[src/rtl/key_load_ctrl.sv]
// Key load controller: assembles 16 serial bytes into a 128-bit key, hands it
// to the round-key generator with a level request, and waits for its done
// (ignoring stale done for MIN_HOLD cycles) or times out into a sticky error.
module key_load_ctrl #(
  parameter int unsigned MIN_HOLD = 11,
  parameter int unsigned TIMEOUT  = 64
) (
  input  logic         clk,
  input  logic         n_rst,
  input  logic [7:0]   byte_in,
  input  logic         byte_valid,
  output logic         byte_ready,
  input  logic         key_start,
  input  logic         change_key_done,
  output logic [127:0] rx_key,
  output logic         chg_key,
  output logic         key_loaded,
  output logic         key_err,
  output logic [4:0]   byte_cnt
);

  localparam int unsigned HoldW = $clog2(TIMEOUT + 1);

  typedef enum logic [1:0] {
    StCollect,
    StLoad,
    StErr
  } state_e;

  state_e           state_q, state_d;
  logic [127:0]     asm_q, asm_d;
  logic [127:0]     rx_key_q, rx_key_d;
  logic [4:0]       cnt_q, cnt_d;
  logic [HoldW-1:0] hold_q, hold_d;
  logic             loaded_q, loaded_d;

  logic             accept;
  logic             last_byte;
  logic             done_ok;
  logic             timeout_hit;
  logic [127:0]     asm_shift;

  // key_start wins over a simultaneous byte, so the byte is never consumed.
  assign accept      = byte_valid & byte_ready & ~key_start;
  assign last_byte   = (cnt_q == 5'd15);
  assign done_ok     = change_key_done & (hold_q >= HoldW'(MIN_HOLD));
  // Counter becomes TIMEOUT on this edge: the LOAD has lasted TIMEOUT cycles.
  assign timeout_hit = (hold_q >= HoldW'(TIMEOUT - 1));
  assign asm_shift   = (asm_q << 8) | {120'd0, byte_in};

  // State register.
  always_ff @(posedge clk or negedge n_rst) begin
    if (!n_rst) begin
      state_q <= StCollect;
    end else begin
      state_q <= state_d;
    end
  end

  // Next-state logic; done has precedence over timeout.
  always_comb begin
    state_d = state_q;
    if (key_start) begin
      state_d = StCollect;
    end else begin
      unique case (state_q)
        StCollect: if (accept && last_byte) state_d = StLoad;
        StLoad: begin
          if (done_ok) begin
            state_d = StCollect;
          end else if (timeout_hit) begin
            state_d = StErr;
          end
        end
        StErr:     state_d = StErr;
        default:   state_d = StCollect;
      endcase
    end
  end

  // Outputs decoded directly from the state.
  always_comb begin
    byte_ready = 1'b0;
    chg_key    = 1'b0;
    key_err    = 1'b0;
    unique case (state_q)
      StCollect: byte_ready = 1'b1;
      StLoad:    chg_key    = 1'b1;
      StErr:     key_err    = 1'b1;
      default:   byte_ready = 1'b0;
    endcase
  end

  // Datapath next-state: byte assembly, key capture, hold counter, done pulse.
  always_comb begin
    asm_d    = asm_q;
    rx_key_d = rx_key_q;
    cnt_d    = cnt_q;
    hold_d   = hold_q;
    loaded_d = 1'b0;
    if (key_start) begin
      asm_d  = '0;
      cnt_d  = '0;
      hold_d = '0;
    end else begin
      loaded_d = (state_q == StLoad) & done_ok;
      if (accept) begin
        if (last_byte) begin
          rx_key_d = asm_shift;
          asm_d    = '0;
          cnt_d    = '0;
        end else begin
          asm_d = asm_shift;
          cnt_d = cnt_q + 5'd1;
        end
      end
      unique case (state_q)
        StLoad: begin
          if (hold_q < HoldW'(TIMEOUT)) hold_d = hold_q + HoldW'(1);
        end
        StCollect: hold_d = '0;
        default:   hold_d = hold_q;
      endcase
    end
  end

  // Datapath registers.
  always_ff @(posedge clk or negedge n_rst) begin
    if (!n_rst) begin
      asm_q    <= '0;
      rx_key_q <= '0;
      cnt_q    <= '0;
      hold_q   <= '0;
      loaded_q <= 1'b0;
    end else begin
      asm_q    <= asm_d;
      rx_key_q <= rx_key_d;
      cnt_q    <= cnt_d;
      hold_q   <= hold_d;
      loaded_q <= loaded_d;
    end
  end

  assign rx_key     = rx_key_q;
  assign byte_cnt   = cnt_q;
  assign key_loaded = loaded_q;

endmodule

[config.mk]
export PLATFORM = ihp-sg13g2
export DESIGN_NAME = key_load_ctrl
export DESIGN_NICKNAME = d
export VERILOG_FILES = /design/src/rtl/key_load_ctrl.sv
export SDC_FILE = /design/constraint.sdc
export NUM_CORES = 1
export LEC_CHECK = 0
export BUFFER_PORTS_ARGS = -buffer_cell sg13g2_buf_2
export CAP_MARGIN = 10
export CELL_PAD_IN_SITES_DETAIL_PLACEMENT = 1
export CELL_PAD_IN_SITES_GLOBAL_PLACEMENT = 1
export CORE_UTILIZATION = 47
export DETAILED_ROUTE_END_ITERATION = 12
export PLACE_DENSITY = 0.78
export SLEW_MARGIN = 20
export SYNTH_ARGS = -nofsm -noshare
export SYNTH_HDL_FRONTEND = slang
export SYNTH_SLANG_ARGS = --single-unit
[constraint.sdc]
create_clock -name clk -period 1.4 [get_ports clk]
set_input_delay 0.35 -clock clk [delete_from_list [all_inputs] [get_ports clk]]
set_output_delay 0.35 -clock clk [all_outputs]
set_load 0.005 [all_outputs]
* Yosys cells after proc, flatten, opt, wreduce, memory -nomap -nowiden
Index checks and enable logic that the tools add are counted.
** Word-level totals
- Output and inout bits :: 137
- Input port bits :: 13
- Bits in registers :: 263
** Operators by class
- Magnitude comparators :: 3
- Reductions and logical operators :: 7
- Mux-type cells :: 18
- Add/subtract/negate cells :: 2
- Bitwise logic cells :: 6
- Equal/unequal tests :: 6
** Operators by type and width (count)
- $mux 120 :: 3
- $or 128x8->128 :: 1
- $mux 5 :: 3
- $mux 7 :: 2
- $pmux 7 s2 :: 1
- $mux 2 :: 4
- $add 7x1->7 const B :: 1
- $ge 7x4->1 const B :: 1
- $ge 7x6->1 const B :: 1
- $lt 7x7->1 const B :: 1
- $pmux 2 s3 :: 1
- $add 5x1->5 const B :: 1
- $eq 5x4->1 const B :: 1
- $and 1x1->1 :: 4
- $mux 1 :: 4
- $ne 4x4->1 const B :: 1
- $reduce_and 2->1 :: 2
- $ne 3x2->1 const B :: 1
- $ne 3x3->1 const B :: 1
- $reduce_and 3->1 :: 1
- $reduce_bool 3->1 :: 1
- $eq 2x1->1 const B :: 1
- $eq 2x2->1 const B :: 1
- $logic_not 2->1 :: 1
- other kinds (3) :: 3

* Depth between registers and ports, before layout
Gate-level depths: netlist (run 1).
- Depth in word-level cells :: 8
- Depth in mapped cells :: 8
- Depth with buffers taken out :: 5

* Worst setup path before layout (run 1)
OpenSTA, ideal clock, no wires.
- Kind :: input to register
- From :: input byte_valid
- To :: register rx_key_q[100], in the netlist rx_key[100]
- Cell stages on the path :: 7
- Library setup time :: 0.118 ns
- Setup slack :: 0.258 ns
- Data arrival time :: 1.024 ns
- Data required time :: 1.282 ns
- Buffers on the path :: 3
- Path through :: inv_1 -> nor3_2 -> nand3b_1 -> buf_2 -> buf_8 -> buf_8 -> mux2_1
** Between the ends
- Longest elaborated chain between the ends :: 3
** Ends and longest elaborated chain
- start, declared :: line 11 : input logic byte_valid,
- $and 1x1->1 (2 in a row) :: line 44 : assign accept = byte_valid & byte_ready & ~key_start;
- $reduce_and 3->1 (no line)
- end signal, assigned :: line 137 : rx_key_q <= rx_key_d;
- end, declared :: line 32 : logic [127:0] rx_key_q, rx_key_d;
Every way passes these cells.
A chain may end at the register's enable or synchronous reset.

* Final worst setup path (run 1)
- From :: register state_q[0]
- To :: register asm_q[105]
** Between the ends
- Longest elaborated chain between the ends :: 5
** Ends and longest elaborated chain
- start, declared :: line 30 : state_e state_q, state_d;
- start signal, assigned :: line 54 : state_q <= StCollect;
- start signal, assigned :: line 56 : state_q <= state_d;
- $logic_not 2->1 :: line 86 : unique case (state_q)
- $mux 1 :: line 86
- $and 1x1->1 (2 in a row) :: line 44
- $reduce_bool 2->1 (no line)
- end signal, assigned :: line 136 : asm_q <= asm_d;
- end, declared :: line 31 : logic [127:0] asm_q, asm_d;
Every way passes these cells.

==> flow_summary_export.csv, run 1 <==
group,metric,value,unit
die,start_util,48.4,%
grt,grt_max_degree,9,
synth,ys.warnings.count,1,
route,drc,0,
pwr,power.leakage,1090,nW
pwr,finalPower,0.0174,W
route,wl_metal2,19800,µm
cts,hold_buffers,0,
timing,period_minus_slack,1.28,ns
synth,yosys.area.top_type,"dfrbpq_1",
timing,max_freq,0.783,GHz
die,n_tap_cell,0,
pwr,p_per_area,744,nW/µm²
grt,grt_overflow,0,
cts,h-tree-depth,3,
die,dieArea,56000,µm²
route,vias,6703,
route,dr.first_iter.drc_count,331,
cells_and_area,fin_area,23400,µm²
synth,synth_top_area_share,67.4,%
synth,yosysUniqueCellTypes,27,
grt,track_usage,8.37,%
route,ant_nets,0,
route,top_layer_used,"Metal4",
cells_and_area,seq_area,12900,µm²
synth,ys_ff_latch,263,
timing,maxSlewHeadroom,90.9,%
timing,slew_violations,0,
timing,drv_fanout,0,
placement,dpl-instance-area,21300,µm²
hold_path,hp-class,"in2reg",
route,routed_wl,35400,µm
synth,syn_area,19100,µm²
synth,syn_avg_cell_area,22.0,µm²
critical_path,endpoint_kind,"flip-flop",
die,die_w,237,µm
cells_and_area,n_fill_cell,2267,
synth,synth_flop_cell,"dfrbpq_1",
cells_and_area,diodes,0,
die,die_h,237,µm
grt,antenna_found_initial,0,
route,detail_route.first_pass.iterations,4,
cells_and_area,fin_nets,1159,
cts,clk_pin_slew,0.03,ns
route,dr_wl_metal3,15300,µm
critical_path,crit_type,"reg2reg",
placement,place_ws,-0.0720,ns
timing,finalSetupViolations,0,
cells_and_area,multi_input_area,4940,µm²
synth,synth.area.top_cells,"dfrbpq_1, mux2_1, o21ai_1, nand2_1, inv_1",
die,ios,150,
pwr,irDropWorstVdd,23200,µV
job,cap_violations,0,
status,status,"complete, no violations",
grt,grt_pass1_vias,7543,
synth,synthCells,869,
timing,hold_violations,0,
cts,cts_tree,"done",
route,vias_per_cell,5.82,
cts,cts_buffer_depth,3,
die,num_rows,52,
cts,cts_inserted_buffers,42,
cells_and_area,area_delta_synth_final,22.2,%
cts,cts.sinks,263,
cts,worstSkewPairLatency,0.31,ns
die,core_region_area,39500,µm²
timing,worst_slack,0.123,ns
timing,rsz0062_at_grt,"true",
synth,syn-num-nets,882,
timing,worst_slew_pin_slew,0.229,ns
cts,clockRootBuffer,"buf_8",
critical_path,worst_setup_path_start_kind,"flip-flop",
route,wire_per_inst,30.8,µm
timing,clock-skew-final,0.0112,ns
synth,ys_seq_area_share,67.4,%
placement,gp_congestion,0.537,
critical_path,cp.required,1.56,ns
placement,hpwl,26600,µm
placement,io_buffer_count,149,
timing,fin_crit_sh,91.2,%
grt,grt_pass1_wl,55100,µm
cells_and_area,drive_gt1_share,23.4,%
route,wl_metal4,275,µm
critical_path,critPathArrivalTime,1.44,ns
critical_path,crit_fanout,8,
-- cell families after synthesis --
| logic type | synth area share, % |
|---|---|
| DFF | 67.4 |
| buffers and inverters | 6.83 |
| and+or+nand+nor | 6.54 |
| AOI/OAI and AO/OA | 6.41 |
| muxes | 12.3 |
| xor gates and xnor gates | 0.531 |
-- cell type report --
cell class / count / share of cell area, %
Clock inverter: 1 / 0.0233
Multi-Input combinational cell: 432 / 21.1
Sequential cell: 263 / 55.1
Inverter: 127 / 2.96
Timing Repair Buffer: 280 / 12.1
Clock buffer: 49 / 8.67
-- metrics by stage --
step / cells / hold WS [ns] / utilization [%] / TNS [ns]
after CTS: 1151 / 0.197 / 59.0 / 0
final: 1152 / 0.216 / 59.1 / 0
after global routing: 1152 / 0.191 / 59.1 / -0.0882
after floorplan: 869 / 0.262 / - / 0
after detailed placement: 1101 / 0.276 / 53.9 / -2.01
after global placement: 1100 / 0.278 / 53.9 / -1.12
-- placed cells by master, fill, tap and decap left out --
cell / count
a21o_1: 2
a21oi_1: 3
a21oi_2: 1
a22oi_1: 4
and2_1: 1
buf_1: 61
buf_16: 40
buf_2: 178
buf_4: 21
buf_8: 29
dfrbpq_1: 263
inv_1: 128
mux2_1: 130
nand2_1: 125
nand2b_1: 1
nand3_1: 5
nand3b_1: 2
nand4_1: 2
nor2_1: 14
nor2b_1: 2
nor3_1: 2
nor3_2: 1
nor4_1: 4
o21ai_1: 123
or2_1: 1
or3_1: 2
xnor2_1: 6
xor2_1: 1
-- state kept, by name (all words and copies together), names as in the netlist --
register and flops:
asm_q 120, byte_cnt 5, hold_q 7, key_loaded 1
rx_key 128, state_q 2
-- path summary, 6_finish.rpt --
path                            start     endpoint  slack (ns)  cells after the start
setup / recovery           state_q[0]   asm_q[105]        0.12                      7
hold / removal              key_start  byte_cnt[1]        0.22                      2
setup reg to reg           state_q[0]   asm_q[105]        0.12                      7
hold reg to reg            asm_q[115]   asm_q[115]        0.28                      2
max in group asynchronous       n_rst   rx_key[44]        0.48                      5
min in group asynchronous       n_rst   asm_q[101]        0.45                      2
-- critical path: stages, from the launching register on --
cell      delay, ns
dfrbpq_1       0.23
or2_1          0.14
inv_1          0.09
a21oi_2        0.18
buf_8          0.15
buf_1          0.17
nand2_1        0.11
o21ai_1        0.06
-- routing by layer --
layer | global-route usage, % | vias up
Metal5 | 0 | -
Metal4 | 0 | 0
Metal3 | 13.2 | 31
Metal2 | 21.1 | 3078
Metal1 | - | 3594
-- cell usage after synthesis (3+ instances only) --
| cell | number |
|---|---|
| xnor2_1 | 6 |
| buf_1 | 9 |
| mux2_1 | 130 |
| a22oi_1 | 4 |
| nand2_1 | 125 |
| buf_2 | 22 |
| a21oi_1 | 3 |
| o21ai_1 | 123 |
| nand3_1 | 5 |
| dfrbpq_1 | 263 |
| inv_1 | 127 |
| nor2_1 | 14 |
| nor4_1 | 4 |
| buf_4 | 3 |
| buf_8 | 13 |
-- what timing repair did --
action | CTS | global route
setup buffers | 0 | 1
gates resized for setup | 0 | 8
endpoints found under the setup margin | 0 | 57
-- report_power, final --
| group | total (W) | switching, W | internal [W] |
|---|---|---|---|
| Combinational | 0.000341 | 0.000218 | 0.000123 |
| Clock | 0.00682 | 0.00221 | 0.00460 |
| Sequential | 0.0102 | 0.0000182 | 0.0102 |
| Total | 0.0174 | 0.00245 | 0.0149 |
No activity file was read; power rests on OpenSTA's default activity.
==> run 2, diff against run 1 <==
--- a/config.mk
+++ b/config.mk
@@ -5,11 +5,12 @@
 export SDC_FILE = /design/constraint.sdc
 export NUM_CORES = 1
 export LEC_CHECK = 0
-export BUFFER_PORTS_ARGS = -buffer_cell sg13g2_buf_2
+export ABC_AREA = 1
+export BUFFER_PORTS_ARGS = -buffer_cell sg13g2_buf_1
 export CAP_MARGIN = 10
 export CELL_PAD_IN_SITES_DETAIL_PLACEMENT = 1
 export CELL_PAD_IN_SITES_GLOBAL_PLACEMENT = 1
-export CORE_UTILIZATION = 47
+export CORE_UTILIZATION = 46
 export DETAILED_ROUTE_END_ITERATION = 12
 export PLACE_DENSITY = 0.78
 export SLEW_MARGIN = 20
==> run 2 against run 1 <==
Clock-buffer cell count unchanged. Area after synthesis grew 1.8%. Sequential share of layout area shrank 0.15 points. Synthesized cell count is 19% higher. Non-clock buffer count grew 51. Fmax down 1.4%. Global-route usage rose by 0.74 points. Critical endpoint is now asm_q[72]. Critical path depth grew 1.
==> flow_summary_export.csv, run 2 <==
group,metric,value,unit
route,drc,0,
cts,clk_pin_slew,0.03,ns
timing,fin_crit_sh,92.5,%
critical_path,endpoint_kind,"flip-flop",
die,die_w,241,µm
placement,hpwl,29900,µm
cts,worstSkewPairLatency,0.30,ns
timing,max_freq,0.772,GHz
critical_path,slowest_stage,"dfrbpq_1",
grt,grt_pass1_vias,8800,
timing,slew_violations,0,
critical_path,crit_type,"reg2reg",
timing,finalSetupViolations,0,
timing,drv_fanout,0,
critical_path,crit_fanout,8,
synth,ys_ff_latch,263,
synth,synthCells,1035,
cells_and_area,fin_util,55.9,%
die,dieArea,58000,µm²
synth,syn-num-nets,1048,
cells_and_area,drive_gt1_share,9.36,%
route,detail_route.first_pass.iterations,6,
cells_and_area,mostFrequentLayoutCells,"dfrbpq_1, buf_1, o21ai_1",
critical_path,cp.required,1.56,ns
pwr,p_per_area,748,nW/µm²
critical_path,crit_path_cell_trace,"nor2_2 > nand2_2 > nor2b_2 > buf_4 > buf_1 > buf_2 > nand3_1 > o21ai_1",
cells_and_area,largest_reg_flops,128,
cts,h-tree-depth,3,
timing,rsz0062_at_grt,"false",
grt,grt_overflow,0,
pwr,intPower,0.0150,W
timing,period_minus_slack,1.30,ns
pwr,seq_power_share,58.6,%
synth,syn_area,19500,µm²
cells_and_area,n_fill_cell,2674,
grt,track_usage,9.10,%
synth,syn_avg_cell_area,18.8,µm²
die,num_rows,54,
cells_and_area,fin_nets,1353,
cts,cts_buffer_depth,3,
synth,synth.area.top_cells,"dfrbpq_1, o21ai_1, nand3_1, nand2_1, inv_1",
cells_and_area,area_delta_synth_final,20.4,%
cells_and_area,seq_area,12900,µm²
critical_path,crit_buf_inv,3,
timing,hold_violations,0,
synth,ys_seq_area_share,66.2,%
timing,worst_slack,0.105,ns
die,n_tap_cell,0,
pwr,power.leakage,1170,nW
synth,synth_most_common_cell,"dfrbpq_1",
cts,cts_tree,"done",
route,dr.first_iter.drc_count,379,
pwr,p_sw,0.00253,W
synth,synth_flop_cell,"dfrbpq_1",
critical_path,path_delay_family,"simple AND/OR/NAND/NOR gates",
grt,antenna_found_initial,0,
route,ant_nets,0,
synth,yosys.area.top_type,"dfrbpq_1",
pwr,irDropWorstVdd,7880,µV
route,vias_per_cell,6.01,
pwr,switching_share,14.4,%
status,status,"complete, no violations",
critical_path,slowest_delay,0.21,ns
cells_and_area,diodes,0,
die,start_util,46.4,%
placement,gp_congestion,0.535,
critical_path,worst_setup_path_start_kind,"flip-flop",
critical_path,critPathArrivalTime,1.46,ns
timing,maxSlewHeadroom,90.5,%
pwr,pwr-share-clk,39.1,%
die,core_region_area,41900,µm²
pwr,comb_power_share,2.3,%
synth,synth_top_area_share,66.2,%
cts,cts.sinks,263,
hold_path,hp-class,"in2reg",
placement,io_buffer_count,149,
cts,cts_inserted_buffers,42,
timing,clock-skew-final,0.00559,ns
synth,synth_common_cells,"dfrbpq_1, o21ai_1, nand2_1",
die,die_h,241,µm
route,vias,8083,
grt,grt_max_degree,9,
route,wire_per_inst,29.6,µm
cts,clockRootBuffer,"buf_8",
die,ios,150,
synth,yosysUniqueCellTypes,23,
timing,final.setup.tns,0,ns
cells_and_area,multi_input_area,4820,µm²
timing,worst_slew_pin_slew,0.237,ns
synth,ys.warnings.count,1,
grt,grt_pass1_wl,62500,µm
route,routed_wl,39900,µm
placement,place_ws,-0.0240,ns
job,cap_violations,0,
## run 2: cell types whose count changed after synthesis, sizes merged, moves of 3 or more
cell   previous run  this run
mux2            130         0
inv             127       142
nor3              3         6
a22oi             4         0
nand3             5       122
a21oi             4        10
buf              47        70
xnor2             6         0
nor4              4         0
nand2           125       148
o21ai           123       250
## run 2: stage by stage
| stage | hold slack (ns) | instance area (µm²) | cells | total power [W] |
|---|---|---|---|---|
| after floorplan | 0.270 | 19500 | 1035 | 0.0105 |
| final | 0.235 | 23400 | 1346 | 0.0175 |
| after global routing | 0.213 | 23400 | 1346 | 0.0179 |
| after global placement | 0.275 | 21400 | 1295 | 0.0107 |
| after detailed placement | 0.278 | 21400 | 1295 | 0.0108 |
| after CTS | 0.209 | 23400 | 1345 | 0.0176 |
## run 2: metal layers
| layer | wire [µm] | share of wire (%) | GRT usage, % |
|---|---|---|---|
| Metal3 | 17200 | 43 | 14.0 |
| Metal5 | 0 | 0 | 0 |
| Metal2 | 22400 | 56 | 23.4 |
| Metal4 | 231 | 0.58 | 0 |
## run 2: final timing paths
| check | endpoint | slack (ns) | cells past startpoint | start |
|---|---|---|---|---|
| min reg2reg | asm_q[53] | 0.28 | 2 | asm_q[45] |
| max reg2reg | asm_q[72] | 0.10 | 8 | state_q[1] |
| max in group asynchronous | rx_key[33] | 0.61 | 4 | n_rst |
| min | key_loaded | 0.24 | 3 | change_key_done |
| max | asm_q[72] | 0.10 | 8 | state_q[1] |
| min in group asynchronous | asm_q[113] | 0.38 | 2 | n_rst |
## run 2: kinds of logic (layout without fill, tap and decap cells)
logic type | Yosys count | count (layout) | synth area share [%]
AND/OR/NAND/NOR | 299 | 299 | 12.6
buffers and inverters | 212 | 523 | 9.08
flip-flops | 263 | 263 | 66.2
AO/OA/AOI/OAI | 261 | 261 | 12.2
## run 2: power by group through the flow
stage          Combinational, W  Clock (W)  Sequential (W)
2_1_floorplan          0.000139          0          0.0103
3_3_place_gp           0.000389          0          0.0103
3_5_place_dp           0.000400          0          0.0104
4_1_cts                0.000407    0.00691          0.0103
5_1_grt                0.000442    0.00718          0.0103
6_report               0.000404    0.00685          0.0103
## run 2: worst register-to-register path, stage delays in order (launching register included)
cell and delay, ns:
dfrbpq_1 0.21, nor2_2 0.11, nand2_2 0.08, nor2b_2 0.11, buf_4 0.18, buf_1 0.11, buf_2 0.14, nand3_1 0.13
o21ai_1 0.08
## run 2: repair_timing
action | in CTS | in global routing
setup buffers | 0 | 1
hold buffers | 0 | 0
resized for setup | 0 | 2
setup endpoints to repair | 0 | 42
## run 2: cell type report
cell class | instances | area share, %
timing repair buffer | 331 | 12.5
inverter | 142 | 3.32
clock buffer | 49 | 8.65
sequential | 263 | 55.0
multi-input combinational | 560 | 20.6
clock inverter | 1 | 0.0232
